$ cat src/rtl/wb_ctrl_if.sv
// Writeback controller bus: ALU/LSU result channels, issue/decode lookups,
// register-file write port and bypass outputs.
interface wb_ctrl_if #(
  parameter int XLEN = 32
);
  logic            alu_valid;
  logic            alu_ready;
  logic [4:0]      alu_rd;
  logic [XLEN-1:0] alu_data;
  logic            lsu_valid;
  logic            lsu_ready;
  logic [4:0]      lsu_rd;
  logic [XLEN-1:0] lsu_data;
  logic            issue_valid;
  logic [4:0]      issue_rd;
  logic [4:0]      ra1;
  logic [4:0]      ra2;
  logic            rs1_busy;
  logic            rs2_busy;
  logic            we;
  logic [4:0]      wa;
  logic [XLEN-1:0] wd;
  logic            byp1_hit;
  logic            byp2_hit;
  logic [XLEN-1:0] byp_data;

  // Master side: execute/memory/decode driving the controller.
  modport master (
    output alu_valid, alu_rd, alu_data,
    output lsu_valid, lsu_rd, lsu_data,
    output issue_valid, issue_rd, ra1, ra2,
    input  alu_ready, lsu_ready, rs1_busy, rs2_busy,
    input  we, wa, wd, byp1_hit, byp2_hit, byp_data
  );

  modport slave (
    input  alu_valid, alu_rd, alu_data,
    input  lsu_valid, lsu_rd, lsu_data,
    input  issue_valid, issue_rd, ra1, ra2,
    output alu_ready, lsu_ready, rs1_busy, rs2_busy,
    output we, wa, wd, byp1_hit, byp2_hit, byp_data
  );
endinterface

$ cat src/rtl/wb_ctrl.sv
// Writeback controller: LSU-over-ALU arbitration, one registered write per
// cycle, and a register busy scoreboard. Optional bypass: WB_BYPASS_EN.
module wb_ctrl #(
  parameter int XLEN = 32,
  parameter int NREG = 32
) (
  input logic       clk,
  input logic       reset,
  wb_ctrl_if.slave  bus
);
  logic            lsu_fire;
  logic            alu_fire;
  logic            we_q;
  logic [4:0]      wa_q;
  logic [XLEN-1:0] wd_q;
  logic [NREG-1:0] busy;
  logic [NREG-1:0] busy_nxt;
  logic [NREG-1:0] set_vec;
  logic [NREG-1:0] clr_vec;
  logic            clr_en;
  logic [4:0]      clr_a;

  assign bus.lsu_ready = !reset;
  assign bus.alu_ready = !reset && !bus.lsu_valid;
  assign lsu_fire      = bus.lsu_valid && bus.lsu_ready;
  assign alu_fire      = bus.alu_valid && bus.alu_ready;

  // NOTE: sequential state uses non-blocking assignments so every flop
  // samples pre-edge values regardless of statement order.
  always_ff @(posedge clk) begin
    if (reset) begin
      we_q <= 1'b0;
      wa_q <= '0;
      wd_q <= '0;
    end else if (lsu_fire) begin
      we_q <= (bus.lsu_rd != 5'd0);
      wa_q <= bus.lsu_rd;
      wd_q <= bus.lsu_data;
    end else if (alu_fire) begin
      we_q <= (bus.alu_rd != 5'd0);
      wa_q <= bus.alu_rd;
      wd_q <= bus.alu_data;
    end else begin
      we_q <= 1'b0;
    end
  end

`ifdef WB_BYPASS_EN
  // Bypass covers the write cycle, so the bit can clear on the write itself.
  assign clr_en = we_q;
  assign clr_a  = wa_q;
`else
  logic       clr_q;
  logic [4:0] clr_aq;

  // Clear one cycle late so the synchronous RAM read sees the new value.
  // A reissue of the same register during the write cycle cancels the clear.
  always_ff @(posedge clk) begin
    if (reset) begin
      clr_q  <= 1'b0;
      clr_aq <= '0;
    end else begin
      clr_q  <= we_q && !(bus.issue_valid && bus.issue_rd == wa_q);
      clr_aq <= wa_q;
    end
  end

  assign clr_en = clr_q;
  assign clr_a  = clr_aq;
`endif

  // NOTE: every always_comb output gets a default first, so no latch is inferred.
  always_comb begin
    set_vec = '0;
    clr_vec = '0;
    if (bus.issue_valid && bus.issue_rd != 5'd0) set_vec[bus.issue_rd] = 1'b1;
    if (clr_en) clr_vec[clr_a] = 1'b1;
    // Set is applied after clear so a reissue wins.
    busy_nxt = (busy & ~clr_vec) | set_vec;
  end

  always_ff @(posedge clk) begin
    if (reset) busy <= '0;
    else       busy <= busy_nxt;
  end

  assign bus.we = we_q;
  assign bus.wa = wa_q;
  assign bus.wd = wd_q;

  // busy[0] is never set, so ra==0 always reads as not busy.
  always_comb begin
    bus.byp1_hit = 1'b0;
    bus.byp2_hit = 1'b0;
    bus.byp_data = '0;
`ifdef WB_BYPASS_EN
    bus.byp1_hit = we_q && (wa_q == bus.ra1) && (bus.ra1 != 5'd0);
    bus.byp2_hit = we_q && (wa_q == bus.ra2) && (bus.ra2 != 5'd0);
    bus.byp_data = wd_q;
`endif
    bus.rs1_busy = busy[bus.ra1] && !bus.byp1_hit;
    bus.rs2_busy = busy[bus.ra2] && !bus.byp2_hit;
  end
endmodule
$ cat src/flat_wrapper.sv
// flat-port wrapper written by rule: the top's interface ports become plain ports
module wb_ctrl_flat 
#(
  parameter int XLEN = 32,
  parameter int NREG = 32
)
  (clk, reset, bus_alu_valid, bus_alu_rd, bus_alu_data, bus_lsu_valid, bus_lsu_rd, bus_lsu_data, bus_issue_valid, bus_issue_rd, bus_ra1, bus_ra2, bus_alu_ready, bus_lsu_ready, bus_rs1_busy, bus_rs2_busy, bus_we, bus_wa, bus_wd, bus_byp1_hit, bus_byp2_hit, bus_byp_data);
  wb_ctrl_if #(.XLEN(XLEN)) bus_i ();
  input logic clk;
  input logic reset;
  input wire logic [$bits(bus_i.alu_valid)-1:0] bus_alu_valid;
  input wire logic [$bits(bus_i.alu_rd)-1:0] bus_alu_rd;
  input wire logic [$bits(bus_i.alu_data)-1:0] bus_alu_data;
  input wire logic [$bits(bus_i.lsu_valid)-1:0] bus_lsu_valid;
  input wire logic [$bits(bus_i.lsu_rd)-1:0] bus_lsu_rd;
  input wire logic [$bits(bus_i.lsu_data)-1:0] bus_lsu_data;
  input wire logic [$bits(bus_i.issue_valid)-1:0] bus_issue_valid;
  input wire logic [$bits(bus_i.issue_rd)-1:0] bus_issue_rd;
  input wire logic [$bits(bus_i.ra1)-1:0] bus_ra1;
  input wire logic [$bits(bus_i.ra2)-1:0] bus_ra2;
  output wire logic [$bits(bus_i.alu_ready)-1:0] bus_alu_ready;
  output wire logic [$bits(bus_i.lsu_ready)-1:0] bus_lsu_ready;
  output wire logic [$bits(bus_i.rs1_busy)-1:0] bus_rs1_busy;
  output wire logic [$bits(bus_i.rs2_busy)-1:0] bus_rs2_busy;
  output wire logic [$bits(bus_i.we)-1:0] bus_we;
  output wire logic [$bits(bus_i.wa)-1:0] bus_wa;
  output wire logic [$bits(bus_i.wd)-1:0] bus_wd;
  output wire logic [$bits(bus_i.byp1_hit)-1:0] bus_byp1_hit;
  output wire logic [$bits(bus_i.byp2_hit)-1:0] bus_byp2_hit;
  output wire logic [$bits(bus_i.byp_data)-1:0] bus_byp_data;
  assign bus_i.alu_valid = bus_alu_valid;
  assign bus_i.alu_rd = bus_alu_rd;
  assign bus_i.alu_data = bus_alu_data;
  assign bus_i.lsu_valid = bus_lsu_valid;
  assign bus_i.lsu_rd = bus_lsu_rd;
  assign bus_i.lsu_data = bus_lsu_data;
  assign bus_i.issue_valid = bus_issue_valid;
  assign bus_i.issue_rd = bus_issue_rd;
  assign bus_i.ra1 = bus_ra1;
  assign bus_i.ra2 = bus_ra2;
  assign bus_alu_ready = bus_i.alu_ready;
  assign bus_lsu_ready = bus_i.lsu_ready;
  assign bus_rs1_busy = bus_i.rs1_busy;
  assign bus_rs2_busy = bus_i.rs2_busy;
  assign bus_we = bus_i.we;
  assign bus_wa = bus_i.wa;
  assign bus_wd = bus_i.wd;
  assign bus_byp1_hit = bus_i.byp1_hit;
  assign bus_byp2_hit = bus_i.byp2_hit;
  assign bus_byp_data = bus_i.byp_data;
  wb_ctrl #(.XLEN(XLEN), .NREG(NREG)) u_core (.clk(clk), .reset(reset), .bus(bus_i));
endmodule
$ cat config.mk
export PLATFORM = asap7
export DESIGN_NAME = wb_ctrl_flat
export DESIGN_NICKNAME = d
export VERILOG_FILES = /design/src/rtl/wb_ctrl_if.sv /design/src/rtl/wb_ctrl.sv /design/src/flat_wrapper.sv
export SDC_FILE = /design/constraint.sdc
export NUM_CORES = 1
export LEC_CHECK = 0
export BUFFER_PORTS_ARGS = -buffer_cell BUFx2_ASAP7_75t_R
export CORE_MARGIN = 1.2
export CORE_UTILIZATION = 48
export CORNER = TC
export CTS_CLUSTER_SIZE = 28
export DETAILED_ROUTE_END_ITERATION = 6
export GPL_TIMING_DRIVEN = 0
export PLACE_DENSITY = 0.86
export SLEW_MARGIN = 30
export SYNTH_ARGS = -nofsm -noshare
export SYNTH_HDL_FRONTEND = slang
export SYNTH_SLANG_ARGS = --single-unit
$ cat constraint.sdc
# times in ps, capacitances in fF
create_clock -name clk -period 180 [get_ports clk]
set_input_delay 9 -clock clk [delete_from_list [all_inputs] [get_ports clk]]
set_output_delay 9 -clock clk [all_outputs]
set_load 2 [all_outputs]
**Word level (Yosys, flattened, before mapping)**

Index checks and enable logic that the tools add are counted.

- Register bits after elaboration: 76
- Input bits: 94
- Output and inout bits: 76
- Logic and storage cells: 47

- Magnitude comparators: 6
- Eq/ne operators: 1
- Mux-type cells: 16
- Bitwise operators: 3
- Reductions and logical operators: 15

Operator list:

| kind | count |
|---|---|
| 32-bit two-way mux | 4 |
| 32-bit bitwise AND | 1 |
| 32-bit inverter | 1 |
| 32-bit OR | 1 |
| 5-bit by 6-bit less-than comparator with 1-bit output (second input constant) | 4 |
| 5-bit nonzero test | 3 |
| 1-bit binary-select mux with 5-bit select | 2 |
| 1-bit demux with 5-bit select | 2 |
| 5-bit by 1-bit >= comparator with 1-bit output (second input constant) | 2 |
| 5-bit two-way mux | 2 |
| 1-bit logical AND | 8 |
| 1-bit two-way mux | 6 |
| 5-bit == test | 1 |
| 1-bit logical NOT | 3 |
| 2-bit nonzero test | 1 |

**Depth between registers and ports, before layout**

Gate-level depths: netlist of run 1.

- Word-level depth: 8
- Depth in mapped cells: 6
- Gate-level depth less buffers: 5

**Worst setup path after synthesis of run 1**

Ideal clock, no wire load.

- Kind: register -> output
- From: reg u_core.busy[10]
- To: out bus_rs1_busy
- Arrival time: 205.7 ps
- Required time: 171.0 ps
- Path slack: -34.7 ps
- Cell stages (with the launch flop): 6
- Buffers on the path: 0
- Cells stage by stage: DFFHQNx1 -> NAND2x1 -> OA211x2 -> OR3x1 -> AO33x2 -> OR3x1

- Cells in the longest elaborated chain, start to end: 2

RTL lines:

| element | line | source |
|---|---|---|
| from (decl) | wb_ctrl.sv:16 | `logic [NREG-1:0] busy;` |
| from (signal assigned) | wb_ctrl.sv:84 | `else busy <= busy_nxt;` |
| 1-bit binary-select mux with 5-bit select | wb_ctrl.sv:101 | `bus.rs1_busy = busy[bus.ra1] && !bus.byp1_hit;` |
| 1-bit two-way mux (implied by the code) | wb_ctrl.sv:101 |  |
| to (decl) | flat_wrapper.sv:23 | `output wire logic [$bits(bus_i.rs1_busy)-1:0] bus_rs1_busy;` |

No other way between the ends. The select of a mux whose other input is x is not followed.

**Worst setup path after layout of run 1**

- From: reg u_core.busy[11]
- To: out bus_rs2_busy

- Cells in the longest elaborated chain, start to end: 2

RTL lines:

| element | line | source |
|---|---|---|
| 1-bit binary-select mux with 5-bit select | wb_ctrl.sv:102 | `bus.rs2_busy = busy[bus.ra2] && !bus.byp2_hit;` |
| 1-bit two-way mux (implied by the code) | wb_ctrl.sv:102 |  |
| to (decl) | flat_wrapper.sv:24 | `output wire logic [$bits(bus_i.rs2_busy)-1:0] bus_rs2_busy;` |

No other way between the ends. The select of a mux whose other input is x is not followed.

==> results.rst, run 1 <==
.. list-table::
   :header-rows: 1

   * - Metric
     - Value
   * - Most heavily used metal layer in global routing
     - M3
   * - Register bit count reported by yosys
     - 76
   * - Most instantiated library cell after synthesis
     - INVx1_ASAP7_75t_R
   * - Remaining DRCs
     - 0
   * - Fmax
     - 3229 MHz
   * - Top area cells in the synthesized netlist
     - DFFHQNx1_ASAP7_75t_R (33%), OA211x2_ASAP7_75t_R (12%), NOR2x1_ASAP7_75t_R (9.8%)
   * - Maximum fanout encountered on the critical timing path
     - 3
   * - Number of maximum-capacitance violations
     - 0
   * - Share of final-layout standard cells stronger than drive strength 1
     - 0.5382
   * - Post-route ant nets
     - 0
   * - Number of buffer cells added on primary ports
     - 132
   * - CTS buffer count
     - 9
   * - Core area
     - about 140 sq um
   * - Vias in the first global route
     - a little over 6,000
   * - Post-synth ARST share
     - 0
   * - Maximum number of pins on one net before global-route repair
     - 14
   * - Skew-Pair Late Insertion Delay
     - 66 ps
   * - Fraction of the yosys area taken by sequential cells
     - 0.3308
   * - Clk root buf
     - BUFx4_ASAP7_75t_R
   * - Measured slew at the worst slew-check pin
     - 71.45 ps
   * - Maximum vdd ir drop
     - about 7400 uV
   * - HP Class
     - input port to flop
   * - Final non-filler cell total
     - roughly 960
   * - Average cell area after synthesis
     - around 0.11 sq um
   * - Final Max Tran Viols
     - 0
   * - CP Capture Type
     - primary output
   * - Worst stage delay on the critical path
     - around 67 ps
   * - M3 Usage GRT
     - 0.2425
   * - Overall die area
     - roughly 200 sq um
   * - Fraction of post-synthesis cell area in the top cell type by area
     - 0.3308
   * - CTS H-tree depth
     - 3
   * - Compound-gate portion of the synthesized area
     - 0.2185
   * - Crit path kind
     - flop to primary output
   * - Net count of the finished layout
     - 966
   * - M4 Track Usage GR
     - 0.06410
   * - Number of sinks driven by the clock tree
     - 76
   * - Cell Count Post-Placement
     - between 800 and 900
   * - Starting density of the core
     - 0.4902
   * - Post-route design area
     - between 90 and 100 sq um
   * - Top cells by count, synth
     - INVx1_ASAP7_75t_R (78), DFFHQNx1_ASAP7_75t_R (76), NOR2x1_ASAP7_75t_R (75), OA211x2_ASAP7_75t_R (70), OR3x1_ASAP7_75t_R (64)
   * - Worst-case clock buffer depth
     - 2
   * - Die extent in y
     - 14.21 um
   * - Cell type with the highest aggregate area in the netlist
     - DFFHQNx1_ASAP7_75t_R
   * - DPL Wire Length
     - between 1000 and 1500 um
   * - Most used DFF post-synth
     - DFFHQNx1_ASAP7_75t_R
   * - Global-route wire length before repair
     - 2974 um
   * - Clock transition at the register clock pins on the worst setup and hold paths after CTS
     - 26 ps
   * - Failing checks
     - setup timing
   * - Cell Rows
     - 43
   * - Area growth from synthesis to final layout
     - 35.95%
   * - Arrival @ worst endpoint
     - roughly 300 ps
   * - Ratio of routed vias to standard cells
     - 6.718
   * - Cells along the critical path
     - NAND2x1 > OA211x2 > OR3x1 > AO33x2 > OR3x1 > BUFx3
   * - Data required time of the worst path
     - roughly 170 ps
   * - Post-placement setup slack
     - -56.18 ps
   * - Post-Route WL
     - between 1500 and 2000 um
   * - Endpoints failing setup
     - 23
   * - Setup crit start kind
     - flop
   * - Synthesized instance count
     - 597
   * - Minimum clock period
     - 309.7 ps
   * - Total congestion overflow
     - 0
   * - Max stage delay cell, worst path
     - DFFHQNx1_ASAP7_75t_R
   * - Result of the run
     - complete, but fails checks
   * - Placed Instance Area
     - 80.57 sq um
   * - Tcrit/Tclk final
     - 1.721
   * - Layout Skew
     - roughly 5.8 ps
   * - Share of the synthesized netlist area taken by xor and xnor gates
     - 0.01197
   * - Area share of fa/ha/maj cells after synthesis
     - 0
   * - Yosys warns
     - 1
   * - RSZ-0062 raised after global routing
     - yes
   * - Leakage power total
     - 81.86 nW
   * - Area of the mapped netlist
     - between 60 and 70 sq um
   * - Post-synthesis cell type count
     - 21
   * - Number of failing hold endpoints at the final stage
     - 0
   * - Grt M2 use
     - 0.2223
   * - Global placer's final weighted congestion
     - slightly above 0.6
   * - Wirelength per Cell
     - 1.988 um
   * - Iteration-0 DRC Markers
     - 170
   * - Clock tree from TritonCTS
     - done
   * - Horizontal die dimension
     - 14.21 um
   * - Cell Pwr Density
     - roughly 14,000 nW/um^2
   * - 1st-pass router iterations
     - 4
   * - Number of top-level pins
     - 170
   * - N_diodes
     - 0
   * - Final Worst Setup Slack
     - -129.7 ps
   * - Combinational family with the most area after synthesis
     - simple AND/OR/NAND/NOR gates
   * - Headroom to the max-slew limit
     - 0.7767
   * - Global Route Usage Sum
     - 0.1152
   * - Critical Path Most Common Cell
     - OR3x1_ASAP7_75t_R
   * - Basic-gate share of the synthesized area counting and, or, nand and nor cells
     - 0.3082
   * - Routed via count
     - about 6,500
-- final cells by class --
| class | count | area (sq um) |
|---|---|---|
| well taps | 86 | 2.508 |
| multi-input cells | 375 | 36.86 |
| inverters | 78 | 3.485 |
| clock inverters | 3 | 0.2770 |
| flip-flops and latches | 76 | 22.16 |
| repair buffers | 231 | 17.18 |
| plain buffers | 67 | 5.293 |
| tie cells | 34 | 1.487 |
| clock buffers | 13 | 1.837 |
| fillers | 631 | 45.59 |
-- critical path, delay by kind of cell, from the launching register on --
kind | cells | cell delay (ps)
flip-flops | 1 | 67
AND/OR/NAND/NOR | 3 | 72
AO/OA/AOI/OAI | 2 | 76
buffers and inverters | 1 | 20
-- where the power goes --
group,switching [mW],internal (mW)
sequential,0.0189,0.521
combinational,0.154,0.182
clock,0.188,0.206
total,0.361,0.909
-- layer usage --
layer / wire length, um / up-vias
M7: 0 / -
M6: 0 / 0
M5: 78 / 0
M4: 294 / 91
M3: 939 / 610
M2: 601 / 3289
M1: - / 2479
-- path summary, 6_finish.rpt --
path | cells past startpoint | to | from | slack, ps
min | 4 | u_core.bus.wd[5] | bus_lsu_data[5] | 7
max reg2reg | 5 | u_core.busy[24] | u_core.clr_a[1] | -10
min reg2reg | 2 | u_core.clr_en | u_core.bus.we | 60
max | 6 | bus_rs2_busy | u_core.busy[11] | -130
-- sequential cells by signal, indices dropped and copies added (netlist names) --
signal         flops
u_core.bus.wa      5
u_core.bus.wd     32
u_core.bus.we      1
u_core.busy       32
u_core.clr_a       5
u_core.clr_en      1
-- logic make-up (layout without fill, tap and decap cells) --
group / count (synthesis) / after routing
other: 1 / 34
flip-flops: 76 / 76
XOR/XNOR: 5 / 5
AO/OA/AOI/OAI: 136 / 136
AND/OR/NAND/NOR: 234 / 234
buffers and inverters: 145 / 392
-- metrics by stage --
stage,TNS [ps],util,total power [mW],hold WS [ps]
finish,-370.5,0.6664,1.270,6.770
global route,-507.8,0.6664,1.298,2.792
CTS,-290.5,0.6599,1.255,0.1119
detailed placement,-383.8,0.5895,0.8442,44.77
global placement,-255.1,0.5895,0.8402,44.40
floorplan,-61.38,-,0.7609,28.14
-- layout by cell type (no fill, tap or decap) --
master and count:
AND2x2_ASAP7_75t_R 37, AND3x1_ASAP7_75t_R 5, AND3x2_ASAP7_75t_R 5, AND3x4_ASAP7_75t_R 6, AND4x1_ASAP7_75t_R 5, AO21x1_ASAP7_75t_R 32, AO33x2_ASAP7_75t_R 2, AOI211x1_ASAP7_75t_R 1
AOI21x1_ASAP7_75t_R 3, BUFx10_ASAP7_75t_R 2, BUFx12f_ASAP7_75t_R 2, BUFx2_ASAP7_75t_R 272, BUFx24_ASAP7_75t_R 1, BUFx3_ASAP7_75t_R 25, BUFx4_ASAP7_75t_R 9, DFFHQNx1_ASAP7_75t_R 76
INVx1_ASAP7_75t_R 73, INVx2_ASAP7_75t_R 5, INVx3_ASAP7_75t_R 1, INVx5_ASAP7_75t_R 2, NAND2x1_ASAP7_75t_R 32, NOR2x1_ASAP7_75t_R 75, OA211x2_ASAP7_75t_R 70, OA21x2_ASAP7_75t_R 28
OR3x1_ASAP7_75t_R 64, OR4x1_ASAP7_75t_R 3, OR5x1_ASAP7_75t_R 2, TIELOx1_ASAP7_75t_R 34, XOR2x2_ASAP7_75t_R 5
-- timing repair --
| item | in CTS | in global routing |
|---|---|---|
| gates resized for setup | 14 | 14 |
| endpoints found under the setup margin | 36 | 38 |
| hold endpoints to repair | 60 | 1 |
| setup buffers | 12 | 5 |
| pin swaps | 12 | 21 |
| hold buffers | 81 | 1 |
Power figures use the tool's default switching activity.
==> run 2, diff against run 1 <==
Settings changed: MAX_ROUTING_LAYER set to M5.
==> run 2 against run 1 <==
  * The run still ends with setup timing unresolved
  * Flip-flop and latch count is the same
  * First-iteration DRC count shrank 16%
  * Setup slack gained 0.18 ps
  * Sequential share of layout area shrank 0.054 points
  * Cell count grew 0.31%
  * Global-route usage grew 3.5 points
  * Hold slack lost 0.59 ps
  * Critical path depth is the same
  * Highest routed layer unchanged
==> results.rst, run 2 (synthesis results as in run 1) <==
.. list-table::
   :header-rows: 1

   * - Metric
     - Value
   * - Worst-case hold path end point
     - u_core.bus.wd[5]
   * - Worst slack on hold paths
     - about 6.2 ps
   * - Highest-count cells in the layout ignoring fill and taps
     - BUFx2_ASAP7_75t_R (269), DFFHQNx1_ASAP7_75t_R (76), NOR2x1_ASAP7_75t_R (75)
   * - Total of fill cells in the finished design
     - 627
   * - Number of buffers and inverters on the critical path
     - 1
   * - Critical Path Most Common Cell
     - OR3x1_ASAP7_75t_R
   * - Global-route wire length before repair
     - about 3000 um
   * - Sequential standard cell area
     - 22.16 sq um
   * - Category of cells accounting for the largest share of critical-path delay
     - compound AO/OA/AOI/OAI gates
   * - Critical register-to-register path startpoint
     - u_core.bus.wa[4]
   * - Wirelength per Cell
     - 2.011 um
   * - Vias in the first global route
     - between 6,000 and 7,000
   * - Post-Route WL
     - ~2000 um
   * - Cell Count Post-Placement
     - around 850
   * - Die extent in y
     - between 10 and 15 um
   * - Worst R2R Setup Slack
     - -10 ps
   * - Setup crit start kind
     - flop
   * - Worst reg-to-reg path cell count
     - 5
   * - Clock transition at the register clock pins on the worst setup and hold paths after CTS
     - about 27 ps
   * - Highest signal layer in the routed design
     - M5
   * - Multi-input gate area in the final layout
     - 36.74 sq um
   * - Leakage power total
     - roughly 80 nW
   * - Final Max Tran Viols
     - 0
   * - RSZ-0062 raised after global routing
     - yes
   * - M3 wire len
     - between 900 and 1000 um
   * - Share of final-layout standard cells stronger than drive strength 1
     - 0.5398
   * - Starting density of the core
     - 0.4902
   * - Final non-filler cell total
     - just under 1,000
   * - Fmax
     - 3231 MHz
   * - Global Route Usage Sum
     - 0.1501
   * - HP Class
     - input port to flop
   * - Most common cell after layout, fill and taps aside
     - BUFx2_ASAP7_75t_R
   * - Worst Min Path Start
     - bus_lsu_data[5]
   * - Layout Skew
     - between 5 and 6 ps
   * - R2R Path End
     - u_core.clr_en
   * - Global placer's final weighted congestion
     - around 0.67
   * - Headroom to the max-slew limit
     - 0.7773
   * - Result of the run
     - complete, but fails checks
   * - Number of failing hold endpoints at the final stage
     - 0
   * - Detailed-routing wirelength on M2
     - roughly 620 um
   * - Crit path kind
     - flop to primary output
   * - Min-Delay Path Depth
     - 4
   * - DPL Wire Length
     - roughly 1300 um
   * - Clk root buf
     - BUFx4_ASAP7_75t_R
   * - CP Capture Type
     - primary output
   * - Remaining DRCs
     - 0
   * - CTS buffer count
     - 9
   * - Skew-Pair Late Insertion Delay
     - between 60 and 70 ps
   * - N_diodes
     - 0
   * - Maximum vdd ir drop
     - ~7400 uV
   * - Endpoints failing setup
     - 24
   * - Iteration-0 DRC Markers
     - 143
   * - CTS H-tree depth
     - 3
   * - Number of maximum-capacitance violations
     - 0
   * - Core area
     - ~140 sq um
   * - Data required time of the worst path
     - around 170 ps
   * - Failing checks
     - setup timing
   * - Number of top-level pins
     - 170
   * - Final Worst Setup Slack
     - -129.5 ps
   * - Routed via count
     - roughly 6,400
   * - 1st-pass router iterations
     - 4
   * - Ratio of routed vias to standard cells
     - roughly 6.7
   * - Final Power
     - ~1.3 mW
   * - Worst stage delay on the critical path
     - 67 ps
   * - Maximum fanout encountered on the critical timing path
     - 3
   * - Post-route ant nets
     - 0
   * - Horizontal die dimension
     - 14.21 um
   * - Number of sinks driven by the clock tree
     - 76
   * - Total congestion overflow
     - 0
   * - Cell Pwr Density
     - 13,950 nW/um^2
   * - Clock tree from TritonCTS
     - done
   * - M4 wirelength from detailed routing
     - 285 um
   * - Overall die area
     - about 200 sq um
   * - Worst-case clock buffer depth
     - 2
   * - Maximum number of pins on one net before global-route repair
     - 14
   * - Minimum clock period
     - 309.5 ps
   * - Cell Rows
     - 43
   * - Area growth from synthesis to final layout
     - 36.26%
   * - Max stage delay cell, worst path
     - DFFHQNx1_ASAP7_75t_R
   * - Number of buffer cells added on primary ports
     - between 100 and 150
   * - Measured slew at the worst slew-check pin
     - between 70 and 80 ps
   * - Arrival @ worst endpoint
     - ~300 ps
   * - Net count of the finished layout
     - a little under 1,000
   * - Tcrit/Tclk final
     - 1.720
   * - Cells along the critical path
     - NAND2x1 > OA211x2 > OR3x1 > AO33x2 > OR3x1 > BUFx3
-- run 2: cell types whose count changed in the layout (fill, tap and decap cells not counted) --
cell	delta
BUFx3_ASAP7_75t_R	+6
BUFx2_ASAP7_75t_R	-3
AND3x1_ASAP7_75t_R	+1
AND3x4_ASAP7_75t_R	-1
INVx1_ASAP7_75t_R	-1
INVx2_ASAP7_75t_R	+1
-- run 2: worst max path at each step --
stage | startpoint | endpoint | slack [ps] | depth (start not counted)
after floorplan | u_core.busy[14] | bus_rs1_busy | -31 | 5
after global placement | u_core.busy[14] | bus_rs1_busy | -54 | 6
after detailed placement | bus_ra1[2] | bus_rs1_busy | -56 | 7
after CTS | u_core.busy[14] | bus_rs1_busy | -127 | 6
after global routing | u_core.busy[15] | bus_rs1_busy | -138 | 6
final | u_core.busy[11] | bus_rs2_busy | -130 | 6
-- run 2: repair_timing --
item	4_1_cts	5_1_grt
pin swaps	12	22
hold endpoints to repair	60	1
setup buffers	12	8
hold buffers	81	1
resized for setup	14	16
setup endpoints to repair	36	43
-- run 2: worst min-delay path: stages --
cell                 delay [ps]
BUFx2_ASAP7_75t_R            15
BUFx2_ASAP7_75t_R            17
BUFx2_ASAP7_75t_R            17
OA211x2_ASAP7_75t_R          30
-- run 2: layout make-up --
class,count,share of cell area
clock buffers,13,0.02012
repair buffers,234,0.1915
clock inverters,3,0.003035
plain buffers,67,0.05798
multi-input cells,375,0.4025
flip-flops and latches,76,0.2428
tie cells,34,0.01629
well taps,86,0.02747
inverters,78,0.03833
-- run 2: power breakdown --
group | leakage, nW | internal (mW) | switching, mW
registers | 17.0 | 0.521 | 0.0189
logic | 62.4 | 0.184 | 0.155
clock network | 2.81 | 0.206 | 0.188
-- run 2: routing by layer --
| metal | up-vias | track usage |
|---|---|---|
| M3 | 629 | 0.2389 |
| M7 | - | - |
| M5 | 0 | 0.03633 |
| M1 | 2485 | - |
| M6 | 0 | - |
| M2 | 3224 | 0.2273 |
| M4 | 102 | 0.05831 |
-- run 2: metrics by stage --
| step | setup slack [ps] | util | area [sq um] | TNS (ps) |
|---|---|---|---|---|
| detailed placement | -56.22 | 0.5895 | 80.57 | -384.6 |
| finish | -129.5 | 0.6679 | 91.29 | -378.1 |
| global placement | -53.84 | 0.5895 | 80.57 | -255.9 |
| global route | -138.1 | 0.6679 | 91.29 | -521.5 |
| floorplan | -30.54 | - | 68.44 | -61.38 |
| CTS | -126.7 | 0.6599 | 90.19 | -291.0 |
==> run 3, diff against run 2 <==
Settings changed: SETUP_SLACK_MARGIN set to 10.0.
==> run 3 against run 2 <==
  * The run still ends with setup timing unresolved
  * Die area unchanged
  * Flip-flop and latch count is the same
  * Utilization is 2.0 points higher
  * Non-clock buffer count up 20
  * Maximum frequency is 0.52% higher
  * Setup slack improved by 1.6 ps
  * Cell count is 2.0% higher
  * Critical path depth unchanged
  * Critical endpoint unchanged
  * Design area up 3.0%
  * Via count grew 4.3%
  * Hold slack worse by 5.6 ps
==> results.rst, run 3 (synthesis results as in run 1) <==
.. list-table::
   :header-rows: 1

   * - Metric
     - Value
   * - Result of the run
     - complete, but fails checks
   * - Failing checks
     - setup timing
   * - N_diodes
     - 0
   * - Clock tree from TritonCTS
     - done
   * - Vias in the first global route
     - 6,125
   * - Tcrit/Tclk final
     - 1.711
   * - Clock transition at the register clock pins on the worst setup and hold paths after CTS
     - between 20 and 25 ps
   * - Worst stage delay on the critical path
     - 70 ps
   * - Post-Route WL
     - between 2000 and 2500 um
   * - Maximum fanout encountered on the critical timing path
     - 3
   * - Number of top-level pins
     - between 150 and 200
   * - Routed via count
     - ~6,700
   * - Worst slack on hold paths
     - 0.6102 ps
   * - Highest-count cells in the layout ignoring fill and taps
     - BUFx2_ASAP7_75t_R (241), BUFx3_ASAP7_75t_R (79), DFFHQNx1_ASAP7_75t_R (76)
   * - Starting density of the core
     - 0.4902
   * - Core area
     - 136.7 sq um
   * - Category of cells accounting for the largest share of critical-path delay
     - compound AO/OA/AOI/OAI gates
   * - Crit path kind
     - flop to primary output
   * - Final Core Density
     - 0.6879
   * - Detailed-routing wirelength on M2
     - 650 um
   * - Critical Path Most Common Cell
     - OR3x1_ASAP7_75t_R
   * - Remaining DRCs
     - 0
   * - Fmax
     - 3248 MHz
   * - Area growth from synthesis to final layout
     - 40.33%
   * - Highest signal layer in the routed design
     - M5
   * - Leakage power total
     - 86.63 nW
   * - Headroom to the max-slew limit
     - 0.7829
   * - Cells along the critical path
     - NAND2x1 > OA211x2 > OR3x1 > AO33x2 > OR3x1 > BUFx3
   * - Post-route ant nets
     - 0
   * - Horizontal die dimension
     - about 14 um
   * - M4 wirelength from detailed routing
     - 342 um
   * - Measured slew at the worst slew-check pin
     - slightly below 70 ps
   * - Max stage delay cell, worst path
     - DFFHQNx1_ASAP7_75t_R
   * - Net count of the finished layout
     - 989
   * - Global Route Usage Sum
     - 0.1514
   * - Layout Skew
     - ~5.2 ps
   * - CP Capture Type
     - primary output
   * - Final Max Tran Viols
     - 0
   * - Global-route wire length before repair
     - 2974 um
   * - Iteration-0 DRC Markers
     - 197
   * - Setup crit start kind
     - flop
   * - Total congestion overflow
     - 0
   * - Cell Pwr Density
     - ~14,000 nW/um^2
   * - Ratio of routed vias to standard cells
     - ~6.8
   * - 1st-pass router iterations
     - 4
   * - DPL Wire Length
     - about 1300 um
   * - Final non-filler cell total
     - ~1,000
   * - M3 wire len
     - ~1000 um
   * - Most common cell after layout, fill and taps aside
     - BUFx2_ASAP7_75t_R
   * - Die extent in y
     - about 14 um
   * - Minimum clock period
     - just over 300 ps
   * - Overall die area
     - between 200 and 250 sq um
   * - Arrival @ worst endpoint
     - 299 ps
   * - Clk root buf
     - BUFx4_ASAP7_75t_R
   * - Worst-case clock buffer depth
     - 2
   * - Final Power
     - around 1.3 mW
   * - RSZ-0062 raised after global routing
     - yes
   * - Cell Rows
     - between 40 and 50
   * - CTS buffer count
     - 9
   * - Number of buffer cells added on primary ports
     - approximately 130
   * - Maximum vdd ir drop
     - 5812 uV
   * - Cell Count Post-Placement
     - 848
   * - CTS H-tree depth
     - 3
   * - Wirelength per Cell
     - about 2.2 um
   * - HP Class
     - input port to flop
   * - Number of buffers and inverters on the critical path
     - 1
   * - Global placer's final weighted congestion
     - ~0.67
   * - Data required time of the worst path
     - 171 ps
   * - Skew-Pair Late Insertion Delay
     - between 60 and 70 ps
   * - Endpoints failing setup
     - 31
   * - Number of sinks driven by the clock tree
     - between 70 and 80
   * - Number of maximum-capacitance violations
     - 0
   * - Share of final-layout standard cells stronger than drive strength 1
     - 0.5506
   * - Number of failing hold endpoints at the final stage
     - 0
   * - Final Worst Setup Slack
     - -127.9 ps
   * - Maximum number of pins on one net before global-route repair
     - 13
==> run 3: layout make-up <==
class	instances	area [sq um]
multi-input cells	375	37.38
plain buffers	67	5.293
tie cells	34	1.487
repair buffers	254	19.64
flip-flops and latches	76	22.16
fillers	562	42.66
clock inverters	1	0.1021
well taps	86	2.508
inverters	78	3.485
clock buffers	14	1.954
==> run 3: metal layers <==
metal	track usage	up-vias
M3	0.2413	701
M4	0.06250	106
M7	-	-
M6	-	0
M5	0.03404	0
M1	-	2524
M2	0.2281	3389
==> run 3: tightest hold or removal path: stages <==
cell,delay [ps]
BUFx2_ASAP7_75t_R,14
BUFx2_ASAP7_75t_R,26
OR4x1_ASAP7_75t_R,21
AOI21x1_ASAP7_75t_R,9
==> run 3: stage by stage <==
step / setup TNS, ps / cell area (sq um) / setup slack [ps]
final: -452.5 / 94.01 / -127.9
after global routing: -567.7 / 94.01 / -134.2
after global placement: -134.0 / 80.66 / -53.65
after CTS: -332.4 / 91.23 / -125.3
after floorplan: -61.38 / 68.53 / -30.54
after detailed placement: -190.8 / 80.66 / -58.88
==> run 3: what timing repair did <==
item	in CTS	in global routing
pin swaps	16	7
endpoints found under the setup margin	37	73
hold buffers	80	0
setup buffers	15	27
resized for setup	28	29
hold endpoints to repair	48	0
==> run 3: worst paths after layout <==
path / startpoint / end / slack (ps) / depth (start not counted)
setup / recovery: u_core.busy[2] / bus_rs2_busy / -128 / 6
hold / removal: bus_issue_rd[3] / u_core.busy[3] / 0.6 / 4
setup reg to reg: u_core.clr_a[3] / u_core.busy[17] / -10 / 5
hold reg to reg: u_core.busy[0] / u_core.busy[0] / 60 / 1
==> run 3: power by group <==
part,switching [mW],internal [mW]
sequential,0.0182,0.521
combinational,0.166,0.202
clock,0.179,0.210
total,0.363,0.934
